File: src/rtl/piso_tx.sv
// piso_tx: parallel-in/serial-out transmitter.
// Accepts a WIDTH-bit word over a valid/ready handshake. It shifts the word out
// MSB first, one bit per clock. Each bit is qualified by out_valid, and last
// marks the final bit of the frame.
// Optional feature: define PISO_TX_PARITY_EN to append an even-parity bit after
// the data LSB. The frame is then WIDTH+1 bits long.
module piso_tx #(
  parameter int WIDTH = 8
) (
  input  logic             clk,
  input  logic             reset_,
  input  logic             load_valid,
  output logic             load_ready,
  input  logic [WIDTH-1:0] data_in,
  output logic             out,
  output logic             out_valid,
  output logic             last
);

`ifdef PISO_TX_PARITY_EN
  localparam int FL = WIDTH + 1;
`else
  localparam int FL = WIDTH;
`endif
  localparam int CW = $clog2(FL + 1);

  typedef enum logic {
    IDLE  = 1'b0,
    SHIFT = 1'b1
  } state_t;

  state_t        state;
  state_t        state_next;
  logic [FL-1:0] shreg;
  logic [FL-1:0] shreg_next;
  logic [CW-1:0] count;
  logic [CW-1:0] count_next;
  logic [FL-1:0] load_word;
  logic          transfer;

  // Build the full frame image captured on a transfer. With parity enabled,
  // the parity bit sits in the LSB, so it leaves the shifter last.
  always_comb begin
`ifdef PISO_TX_PARITY_EN
    load_word = {data_in, ^data_in};
`else
    load_word = data_in;
`endif
  end

  // Decode outputs from the registered state and compute the next state.
  // A reload on the last bit keeps the stream gap-free.
  always_comb begin
    out_valid  = 1'b0;
    out        = 1'b0;
    last       = 1'b0;
    load_ready = 1'b0;
    state_next = state;
    shreg_next = shreg;
    count_next = count;

    case (state)
      IDLE: begin
        load_ready = reset_;
      end
      SHIFT: begin
        out_valid  = 1'b1;
        out        = shreg[FL-1];
        last       = (count == CW'(FL - 1));
        load_ready = reset_ & last;
      end
      default: begin
        state_next = IDLE;
      end
    endcase

    transfer = load_valid & load_ready;

    if (transfer) begin
      state_next = SHIFT;
      shreg_next = load_word;
      count_next = '0;
    end else if (state == SHIFT) begin
      shreg_next = shreg << 1;
      if (last) begin
        state_next = IDLE;
        count_next = '0;
      end else begin
        count_next = count + 1'b1;
      end
    end
  end

  // Register the state. A low reset_ discards any frame in progress.
  always_ff @(posedge clk) begin
    if (!reset_) begin
      state <= IDLE;
      shreg <= '0;
      count <= '0;
    end else begin
      state <= state_next;
      shreg <= shreg_next;
      count <= count_next;
    end
  end

endmodule

File: config.mk
export PLATFORM = ihp-sg13g2
export DESIGN_NAME = piso_tx
export DESIGN_NICKNAME = d
export VERILOG_FILES = /design/src/rtl/piso_tx.sv
export SDC_FILE = /design/constraint.sdc
export NUM_CORES = 1
export LEC_CHECK = 0
export BUFFER_PORTS_ARGS = -buffer_cell sg13g2_buf_2
export CORE_AREA = 18 18 81 84
export DETAILED_ROUTE_END_ITERATION = 8
export DIE_AREA = 0 0 99 102
export SLEW_MARGIN = 20
export SYNTH_ARGS = -nofsm -noshare
export SYNTH_HDL_FRONTEND = slang
export SYNTH_SLANG_ARGS = --single-unit
File: constraint.sdc
create_clock -name clk -period 1.1 [get_ports clk]
set_input_delay 0.11 -clock clk [delete_from_list [all_inputs] [get_ports clk]]
set_output_delay 0.11 -clock clk [all_outputs]
set_load 0.005 [all_outputs]
# Word level (Yosys, flattened, before mapping)

Index checks and enable logic that the tools add are counted.

Register bits after elaboration: 13
Input bits: 11
Output and inout bits: 4
Word-level logic and storage cells: 21

Add/sub/neg operators: 1
Equality and inequality tests: 1
Mux-type cells: 10
Bitwise logic cells: 4
Reduce and logical (&&, ||, !) cells: 2

Operator list:

| cell                                                                  | number |
|---|---|
| 8-bit 2-to-1 mux                                                      | 2 |
| 1-bit 2-to-1 mux                                                      | 6 |
| 4-bit by 1-bit adder with 4-bit output, second input constant         | 1 |
| 4-bit by 3-bit equality test with 1-bit output, second input constant | 1 |
| 4-bit 2-to-1 mux                                                      | 1 |
| 1-bit bitwise AND                                                     | 2 |
| 1-bit NOT                                                             | 2 |
| 1-bit case mux with 2 select lines                                    | 1 |
| 2-bit nonzero test                                                    | 1 |
| 2-bit OR reduction                                                    | 1 |

# Longest topological paths before layout

Gate-level depths: netlist of run 1.

Depth in word-level cells: 5
Mapped depth: 5
Mapped depth without buffers: 4

# Worst setup path before layout of run 1

No wires, ideal clock.

Path type: flip-flop to flip-flop
Start point: register count[0]
End point: register shreg[1]
Arrival time: 0.702 ns
Required time: 0.963 ns
Path slack: 0.261 ns
Stages on the path, launching flop included: 5
Path buffers: 0
Clock period less this slack: 0.839 ns
Path through: dfrbpq_1 > and3_2 > a21oi_2 > nor2_2 > a221oi_1

Word-level cells in the longest chain between the ends: 5
Elaborated cells on any way between the ends: 6
Classes of those cells: 1 x eq/ne; 2 x mux; 2 x bitwise; 1 x reduce/logical

Ends and longest elaborated chain:

| what                                                   | line | RTL |
|---|---|---|
| start, declared                                        | 36   | `logic [CW-1:0] count;` |
| start signal, assigned                                 | 103  | `count <= count_next;` |
| 4-bit by 3-bit equality test with 1-bit output *       | 69   | `last = (count == CW'(FL - 1));` |
| 1-bit bitwise AND *                                    | 70   | `load_ready = reset_ & last;` |
| 1-bit case mux with 2 select lines *                   | 62   | `case (state)` |
| 1-bit bitwise AND *                                    | 77   | `transfer = load_valid & load_ready;` |
| 8-bit 2-to-1 mux or 2-bit nonzero test (tied branches) | n/a  |  |
| end signal, assigned                                   | 102  | `shreg <= shreg_next;` |
| end, declared                                          | 34   | `logic [FL-1:0] shreg;` |

Every way passes the cells marked *; elsewhere a longest branch is shown, timed or not.
A chain may end at the register's enable or synchronous reset.

# Worst setup path after layout of run 1

Start point: register state
End point: output last

Word-level cells in the longest chain between the ends: 1

Ends and longest elaborated chain:

| what                   | line | RTL |
|---|---|---|
| start, declared        | 32   | `state_t state;` |
| start signal, assigned | 101  | `state <= state_next;` |
| 1-bit 2-to-1 mux       | 62   |  |
| end, declared          | 17   | `output logic last` |

No other way between the ends.

==> flow_metrics.py, run 1 <==
metrics = {
    "critical_path": {
        "worstPathArrival_ps": 900,
        "regToRegSetupSlack_ps": 100,
        "critPathCaptureType": "output pin",
        "start_kind": "flip-flop",
        "cp.required_ps": 990,
        "crit_type": "flip-flop to output pin",
        "cp_max_fo": 6,
    },
    "cells_and_area": {
        "layout-drive-gt1-share_pct": 17.7,
        "diodes": 0,
        "nets": 136,
        "area_delta_synth_final_pct": 20.6,
        "fillCellCount": 272,
        "fin_cells": 124,
    },
    "logic_synthesis": {
        "synth_area_per_cell_sq_um": 14.4,
        "ys_seq_elements": 13,
        "netlist_area_sq_um": 1310,
        "yosys_warnings": 1,
        "ys.flop_type": "dfrbpq_1",
        "synthCells": 91,
        "yosysSeqAreaShare_pct": 48.6,
        "synth_cell_types": 20,
    },
    "flow_run": {
        "cap_violations": 0,
    },
    "die": {
        "well_tap_count": 0,
        "die_area_sq_um": 10100,
        "num_rows": 17,
        "coreArea_sq_um": 4010,
        "initial_core_util_pct": 32.7,
        "die_height_um": 102,
        "ios": 15,
        "die_w_um": 99,
    },
    "sta": {
        "finalSetupViolCount": 0,
        "min_period_ps": 1010,
        "slew_violations": 0,
        "fmax_ghz": 0.994,
        "fin_crit_sh_pct": 91.5,
        "finalClockSkew_ps": 4.50,
        "slew_headroom_pct": 93.1,
        "drv_fanout": 0,
        "rsz0062_at_grt": "false",
        "tightest_slew_ps": 172,
        "hold_viol": 0,
        "fin_setup_tns_ps": 0,
    },
    "clock_network": {
        "cts_sinks": 13,
        "clk_latency_ps": 170,
        "ctsHoldBuffers": 0,
        "clk_pin_slew_ps": 80,
        "clockRootBuffer": "buf_2",
        "cts_setup_buffers": 0,
        "cts_buffers": 3,
        "cts_max_path_buffers": 2,
        "cts_tree": "built",
        "htreeDepth": 1,
    },
    "grt": {
        "grt_max_degree": 9,
        "grtUsageTotal_pct": 3.58,
        "grt_pass1_wl_mm": 3.97,
        "antenna_found_initial": 0,
        "grt_pass1_vias": 681,
        "grt_overflow": 0,
    },
    "worst_hold_path": {
        "min_path_type": "primary input to flip-flop",
    },
    "placement": {
        "dpl.hpwl_mm": 1.87,
        "port_buffers": 14,
        "place.gp.congestion": 0.478,
        "dp.cells": 120,
    },
    "routing": {
        "routed_wl_mm": 2.36,
        "ant_nets": 0,
        "vias_per_cell": 5.29,
        "drc_errors": 0,
        "vias": 656,
        "wire_per_inst_um": 19.0,
        "dr.pass1.iters": 4,
        "drt_iter0_drc": 74,
    },
    "pwr": {
        "powerDensity_nw_per_um2": 595,
        "power_leakage_nw": 155,
        "irDropWorstVdd_uv": 2750,
    },
    "run_status": {
        "status": "finished, final reports clean",
    },
}
## registers in the layout, indices dropped and copies added (netlist names)
name   cells
shreg      8
count      4
state      1
## through the flow
stage	setup WS, ps	util, %	hold WS (ps)	cell area, sq um	total power, W
after detailed placement	125	38.6	280	1550	0.000796
after global routing	15.2	39.4	77.5	1580	0.000987
final	93.5	39.4	100	1580	0.000940
after CTS	31.9	39.4	95.4	1580	0.000946
after floorplan	261	-	220	1400	0.000756
after global placement	155	38.6	275	1550	0.000792
## final cells by class
type / instances / area (sq um) / area share (%)
sequential: 13 / 639 / 40.4
multi-input combinational: 54 / 528 / 33.4
timing repair buffer: 21 / 178 / 11.3
inverter: 19 / 109 / 6.89
tie: 13 / 94.3 / 5.97
clock buffer: 3 / 27.2 / 1.72
clock inverter: 1 / 5.44 / 0.344
## path summary, 6_finish.rpt
kind | from | cells past startpoint | endpoint
setup / recovery | state$_SDFF_PN0_ | 4 | last
hold / removal | data_in[3] | 3 | shreg[3]$_SDFFE_PN0P_
setup reg to reg | count[0]$_SDFFE_PP0P_ | 4 | shreg[1]$_SDFFE_PN0P_
hold reg to reg | count[3]$_SDFFE_PP0P_ | 2 | count[3]$_SDFFE_PP0P_
## power breakdown
part	total, W	switching, W	internal (W)
clock network	0.000156	0.0000985	0.0000577
registers	0.000679	0.0000121	0.000667
logic	0.000104	0.0000631	0.0000413
## Yosys cell counts, types with 4 or more instances
master / number / area share [%]
a221oi_1: 7 / 7.8
o21ai_1: 9 / 6.2
nor2_1: 8 / 4.4
a21oi_1: 12 / 8.3
buf_1: 4 / 2.2
nand2_1: 4 / 2.2
dfrbpq_1: 13 / 49
inv_1: 18 / 7.5
nand3_1: 5 / 3.5
## logic make-up (layout without fill, tap and decap cells)
logic type	after synthesis	count (layout)	synth area share, %
other	1	13	0.554
AND/OR/NAND/NOR	24	24	15.8
AO/OA/AOI/OAI	29	29	23.4
buffers and inverters	23	44	10.5
XOR/XNOR	1	1	1.11
flip-flops	13	13	48.6
## critical path, stage by stage, from the launching register on
cell,delay [ps]
dfrbpq_2,240
buf_1,150
buf_1,130
and3_1,120
buf_2,80
## layout by cell type (no fill, tap or decap)
cell type   n
inv_1      19
nor2_1      8
buf_1       7
nand4_1     1
nor2_2      1
and3_2      1
buf_2      17
and3_1      1
dfrbpq_1   12
or2_1       1
tiehi      13
inv_4       1
a221oi_1    7
a21oi_1    12
a21oi_2     1
nand2b_1    1
xor2_1      1
dfrbpq_2    1
nand2_1     4
o21ai_1     9
and2_1      1
nand3_1     5
## timing repair
item                                    4_1_cts  5_1_grt
endpoints found under the hold margin         0        0
endpoints found under the setup margin        0        1
resized for setup                             0        1
## layer usage
layer | vias to the layer above | global-route usage [%] | wire length [um]
Metal1 | 366 | - | -
Metal2 | 274 | 8.51 | 1240
Metal3 | 14 | 6.02 | 1060
Metal4 | 2 | 0 | 51
Metal5 | - | 0 | 15
Note: power is estimated with default switching activity, not from simulation.
==> run 2: changes to the inputs <==
- CORE_AREA: 18 18 81 84 -> 24 24 87 90
- DIE_AREA: 0 0 99 102 -> 0 0 111 114
==> run 2 against run 1 <==
Against the previous run:
- final area down 0.57%
- first-iteration DRC count down 1.4%
- clock skew about the same
- sequential share of layout area up 0.12 points
- global-route usage down 0.58 points
- critical path depth unchanged
- wire length up 3.3%
- maximum frequency down 0.46%
==> flow_metrics.py, run 2 (synthesis gave the netlist of run 1 again) <==
metrics = {
    "placement": {
        "place.gp.congestion": 0.490,
        "dpl_cell_area_sq_um": 1540,
        "dpl.hpwl_mm": 2.01,
        "port_buffers": 14,
    },
    "critical_path": {
        "regToRegSetupSlack_ps": 100,
        "path_delay_family": "simple AND/OR/NAND/NOR gates",
        "worstPathArrival_ps": 900,
        "cp.required_ps": 990,
        "worst-path-buf-inv": 1,
        "start_kind": "flip-flop",
        "critPathCaptureType": "output pin",
        "reg2reg_depth": 4,
        "crit_type": "flip-flop to output pin",
        "cpPeakStageDelay_ps": 240,
        "crit_chain": "and3_2 -> a21oi_2 -> nor2_1 -> buf_2",
        "cp_max_fo": 7,
        "cp_num_cells": 4,
        "crit_slowest_cell": "dfrbpq_1",
    },
    "die": {
        "initial_core_util_pct": 34.4,
        "die_height_um": 114,
        "die_w_um": 111,
        "die_area_sq_um": 12700,
        "coreArea_sq_um": 3800,
        "ios": 15,
        "well_tap_count": 0,
        "num_rows": 16,
    },
    "routing": {
        "dr.pass1.iters": 4,
        "drt_iter0_drc": 73,
        "dr_wl_metal3_mm": 1.11,
        "wire_per_inst_um": 19.8,
        "wl_metal4_um": 54,
        "vias": 663,
        "drc_errors": 0,
        "wl_metal2_mm": 1.27,
        "ant_nets": 0,
        "routed_wl_mm": 2.44,
        "vias_per_cell": 5.39,
    },
    "pwr": {
        "powerDensity_nw_per_um2": 597,
        "irDropWorstVdd_uv": 2460,
        "power_leakage_nw": 143,
    },
    "cells_and_area": {
        "largest_reg_flops": 8,
        "fin_area_sq_um": 1570,
        "area_delta_synth_final_pct": 19.9,
        "reg_top3": "shreg x8, count x4, state x1",
        "layout_common_cells": "inv_1, buf_2, dfrbpq_1, tiehi, a21oi_1",
        "top_register": "shreg",
        "fin_util_pct": 41.3,
        "final_common_cell": "inv_1",
        "layout-drive-gt1-share_pct": 17.1,
        "fillCellCount": 251,
        "diodes": 0,
        "nets": 135,
    },
    "clock_network": {
        "ctsHoldBuffers": 0,
        "cts_setup_buffers": 0,
        "cts_sinks": 13,
        "clk_pin_slew_ps": 70,
        "clk_latency_ps": 170,
        "cts_resized": 0,
        "clockRootBuffer": "buf_2",
        "cts_max_path_buffers": 2,
        "cts_tree": "built",
        "cts_buffers": 3,
        "htreeDepth": 1,
    },
    "grt": {
        "grt_pass1_wl_mm": 4.15,
        "grt_max_degree": 9,
        "grt_pass1_vias": 694,
        "antenna_found_initial": 0,
        "grtUsageTotal_pct": 3.00,
        "grt_overflow": 0,
    },
    "sta": {
        "tightest_slew_ps": 177,
        "slew_headroom_pct": 92.9,
        "fin_setup_tns_ps": 0,
        "finalClockSkew_ps": 4.04,
        "slew_violations": 0,
        "fmax_ghz": 0.989,
        "finalSetupViolCount": 0,
        "drv_fanout": 0,
        "rsz0062_at_grt": "false",
        "fin_crit_sh_pct": 91.9,
        "min_period_ps": 1010,
        "hold_viol": 0,
    },
    "flow_run": {
        "cap_violations": 0,
    },
    "worst_hold_path": {
        "min_path_type": "primary input to flip-flop",
        "hold_depth": 3,
    },
    "run_status": {
        "status": "finished, final reports clean",
    },
}
## run 2: area by class of cell
class / instances / area (sq um) / share of cell area [%]
clock buffer: 3 / 27.2 / 1.73
inverter: 19 / 109 / 6.93
sequential: 13 / 637 / 40.5
clock inverter: 1 / 5.44 / 0.346
tie: 13 / 94.3 / 6.00
multi-input combinational: 54 / 528 / 33.6
timing repair buffer: 20 / 171 / 10.9
## run 2: worst reg2reg max path: cells and delay by family (launching register included)
kind / cells / stage delay, ps
buf+inv: 1 / 140
flops: 1 / 240
compound gates: 2 / 290
simple gates: 1 / 190
## run 2: worst paths after layout
kind                                             from               endpoint
worst max register to register  count[0]$_SDFFE_PP0P_  shreg[5]$_SDFFE_PN0P_
worst max-delay path            count[0]$_SDFFE_PP0P_             load_ready
worst min-delay path                       data_in[3]  shreg[3]$_SDFFE_PN0P_
worst min register to register  count[3]$_SDFFE_PP0P_  count[3]$_SDFFE_PP0P_
## run 2: metrics by stage
step | hold WS (ps) | cells | worst slack, ps | power, W
floorplan | 220 | 103 | 261 | 0.000756
global placement | 268 | 119 | 181 | 0.000791
detailed placement | 283 | 119 | 125 | 0.000796
CTS | 91.6 | 123 | 72.3 | 0.000949
global route | 77.5 | 123 | 2.25 | 0.000989
finish | 102 | 123 | 88.8 | 0.000939
## run 2: where the power goes
group          switching (W)  internal (W)
clock network      0.0000986     0.0000577
logic              0.0000641     0.0000406
registers          0.0000114      0.000666
total               0.000174      0.000764
## run 2: metal layers
| metal | vias up | part of all wire [%] | track usage, % |
|---|---|---|---|
| Metal5 | - | 0 | 0 |
| Metal4 | 0 | 2.2 | 0 |
| Metal3 | 16 | 46 | 4.83 |
| Metal2 | 281 | 52 | 7.52 |
| Metal1 | 366 | - | - |
==> run 3: changes to the inputs <==
- CORE_AREA: 24 24 87 90 -> 20 20 83 86
- DIE_AREA: 0 0 111 114 -> 0 0 103 106
==> run 3 against run 2 <==
Against the previous run:
- global-route usage grew 0.26 points
- hold slack about the same
- non-clock buffer count increased by 3
==> flow_metrics.py, run 3 (synthesis gave the netlist of run 1 again) <==
metrics = {
    "placement": {
        "port_buffers": 14,
        "pre_cts_slack_ps": 133,
        "dpl.hpwl_mm": 1.82,
        "place.gp.congestion": 0.478,
        "dp.cells": 120,
    },
    "grt": {
        "grt_pass1_wl_mm": 3.86,
        "antenna_found_initial": 0,
        "grt_max_degree": 9,
        "grt_pass1_vias": 677,
        "grtUsageTotal_pct": 3.26,
        "grt_overflow": 0,
    },
    "routing": {
        "drt_iter0_drc": 57,
        "vias_per_cell": 5.37,
        "wire_per_inst_um": 18.8,
        "routed_wl_mm": 2.37,
        "vias": 677,
        "ant_nets": 0,
        "drc_errors": 0,
        "dr.pass1.iters": 4,
    },
    "cells_and_area": {
        "largest_reg_flops": 8,
        "layout-drive-gt1-share_pct": 19.0,
        "nets": 138,
        "diodes": 0,
        "fillCellCount": 247,
        "fin_cells": 126,
        "layout_common_cells": "inv_1, buf_2, tiehi",
        "top_register": "shreg",
        "reg_top3": "shreg x8, count x4, state x1",
        "area_delta_synth_final_pct": 22.0,
        "final_common_cell": "inv_1",
    },
    "clock_network": {
        "cts_buffers": 3,
        "ctsHoldBuffers": 0,
        "htreeDepth": 1,
        "clk_latency_ps": 170,
        "cts_max_path_buffers": 2,
        "cts_tree": "built",
        "clk_pin_slew_ps": 80,
        "cts_sinks": 13,
        "clockRootBuffer": "buf_2",
    },
    "sta": {
        "min_period_ps": 1000,
        "fmax_ghz": 1.00,
        "finalSetupViolCount": 0,
        "drv_fanout": 0,
        "fin_crit_sh_pct": 90.9,
        "finalWorstSetupSlack_ps": 100,
        "fin_setup_tns_ps": 0,
        "slew_headroom_pct": 93.3,
        "slew_violations": 0,
        "rsz0062_at_grt": "false",
        "finalClockSkew_ps": 3.04,
        "hold_viol": 0,
        "tightest_slew_ps": 167,
    },
    "critical_path": {
        "start_kind": "flip-flop",
        "cp.required_ps": 990,
        "crit_type": "flip-flop to output pin",
        "cpPeakStageDelay_ps": 230,
        "path_delay_family": "simple AND/OR/NAND/NOR gates",
        "crit_chain": "and3_2 -> a21oi_2 -> buf_1 -> nor2_1 -> buf_2",
        "worstPathArrival_ps": 890,
        "worst-path-buf-inv": 2,
        "crit_slowest_cell": "dfrbpq_2",
        "cp_max_fo": 5,
        "regToRegSetupSlack_ps": 120,
        "critPathCaptureType": "output pin",
    },
    "pwr": {
        "power_leakage_nw": 140,
        "irDropWorstVdd_uv": 4400,
        "powerDensity_nw_per_um2": 591,
    },
    "flow_run": {
        "cap_violations": 0,
    },
    "run_status": {
        "status": "finished, final reports clean",
    },
    "die": {
        "coreArea_sq_um": 3770,
        "ios": 15,
        "initial_core_util_pct": 34.7,
        "die_height_um": 106,
        "well_tap_count": 0,
        "die_w_um": 103,
        "num_rows": 16,
        "die_area_sq_um": 10900,
    },
    "worst_hold_path": {
        "min_path_type": "primary input to flip-flop",
    },
}
[run 3: power breakdown]
group / internal [W] / total, W / switching (W)
clock: 0.0000578 / 0.000158 / 0.000100
sequential: 0.000667 / 0.000678 / 0.0000115
combinational: 0.0000432 / 0.000108 / 0.0000645
total: 0.000768 / 0.000944 / 0.000176
[run 3: cell type report]
cell class / instances / area, sq um / share of cell area [%]
inverter: 19 / 109 / 6.81
timing repair buffer: 23 / 194 / 12.1
sequential: 13 / 640 / 40.1
tie: 13 / 94.3 / 5.90
clock inverter: 1 / 5.44 / 0.341
clock buffer: 3 / 27.2 / 1.70
multi-input combinational: 54 / 528 / 33.0
[run 3: worst register-to-register path, stage by stage (launching register included)]
cell and delay (ps):
dfrbpq_1 260, buf_1 170, buf_1 130, nor2_1 50
a21oi_1 70, o21ai_1 60, a221oi_1 100
[run 3: per-layer routing]
metal	track usage [%]	vias up	routed length [um]
Metal1	-	372	-
Metal2	7.86	295	1230
Metal4	0	0	26
Metal3	5.50	10	1110
Metal5	0	-	0
[run 3: path summary, 6_finish.rpt]
| kind | to | start | cells past startpoint |
|---|---|---|---|
| worst max-delay path | load_ready | count[0]$_SDFFE_PP0P_ | 5 |
| worst min-delay path | shreg[3]$_SDFFE_PN0P_ | data_in[3] | 3 |
| worst max register to register | shreg[2]$_SDFFE_PN0P_ | state$_SDFF_PN0_ | 6 |
| worst min register to register | count[3]$_SDFFE_PP0P_ | count[3]$_SDFFE_PP0P_ | 2 |
[run 3: what timing repair did]
item | 4_1_cts | 5_1_grt
gates resized for setup | 0 | 2
setup endpoints to repair | 1 | 1
setup buffers | 2 | 0
pin swaps | 1 | 0
[run 3: metrics by stage]
stage                     hold slack [ps]  cell area (sq um)  utilization (%)  total power [W]
final                                 101               1600             42.4         0.000944
after global routing                 91.9               1600             42.4         0.000985
after CTS                             101               1590             42.3         0.000947
after detailed placement              276               1550             41.0         0.000794
after global placement                274               1550             41.0         0.000792
after floorplan                       220               1400                -         0.000756
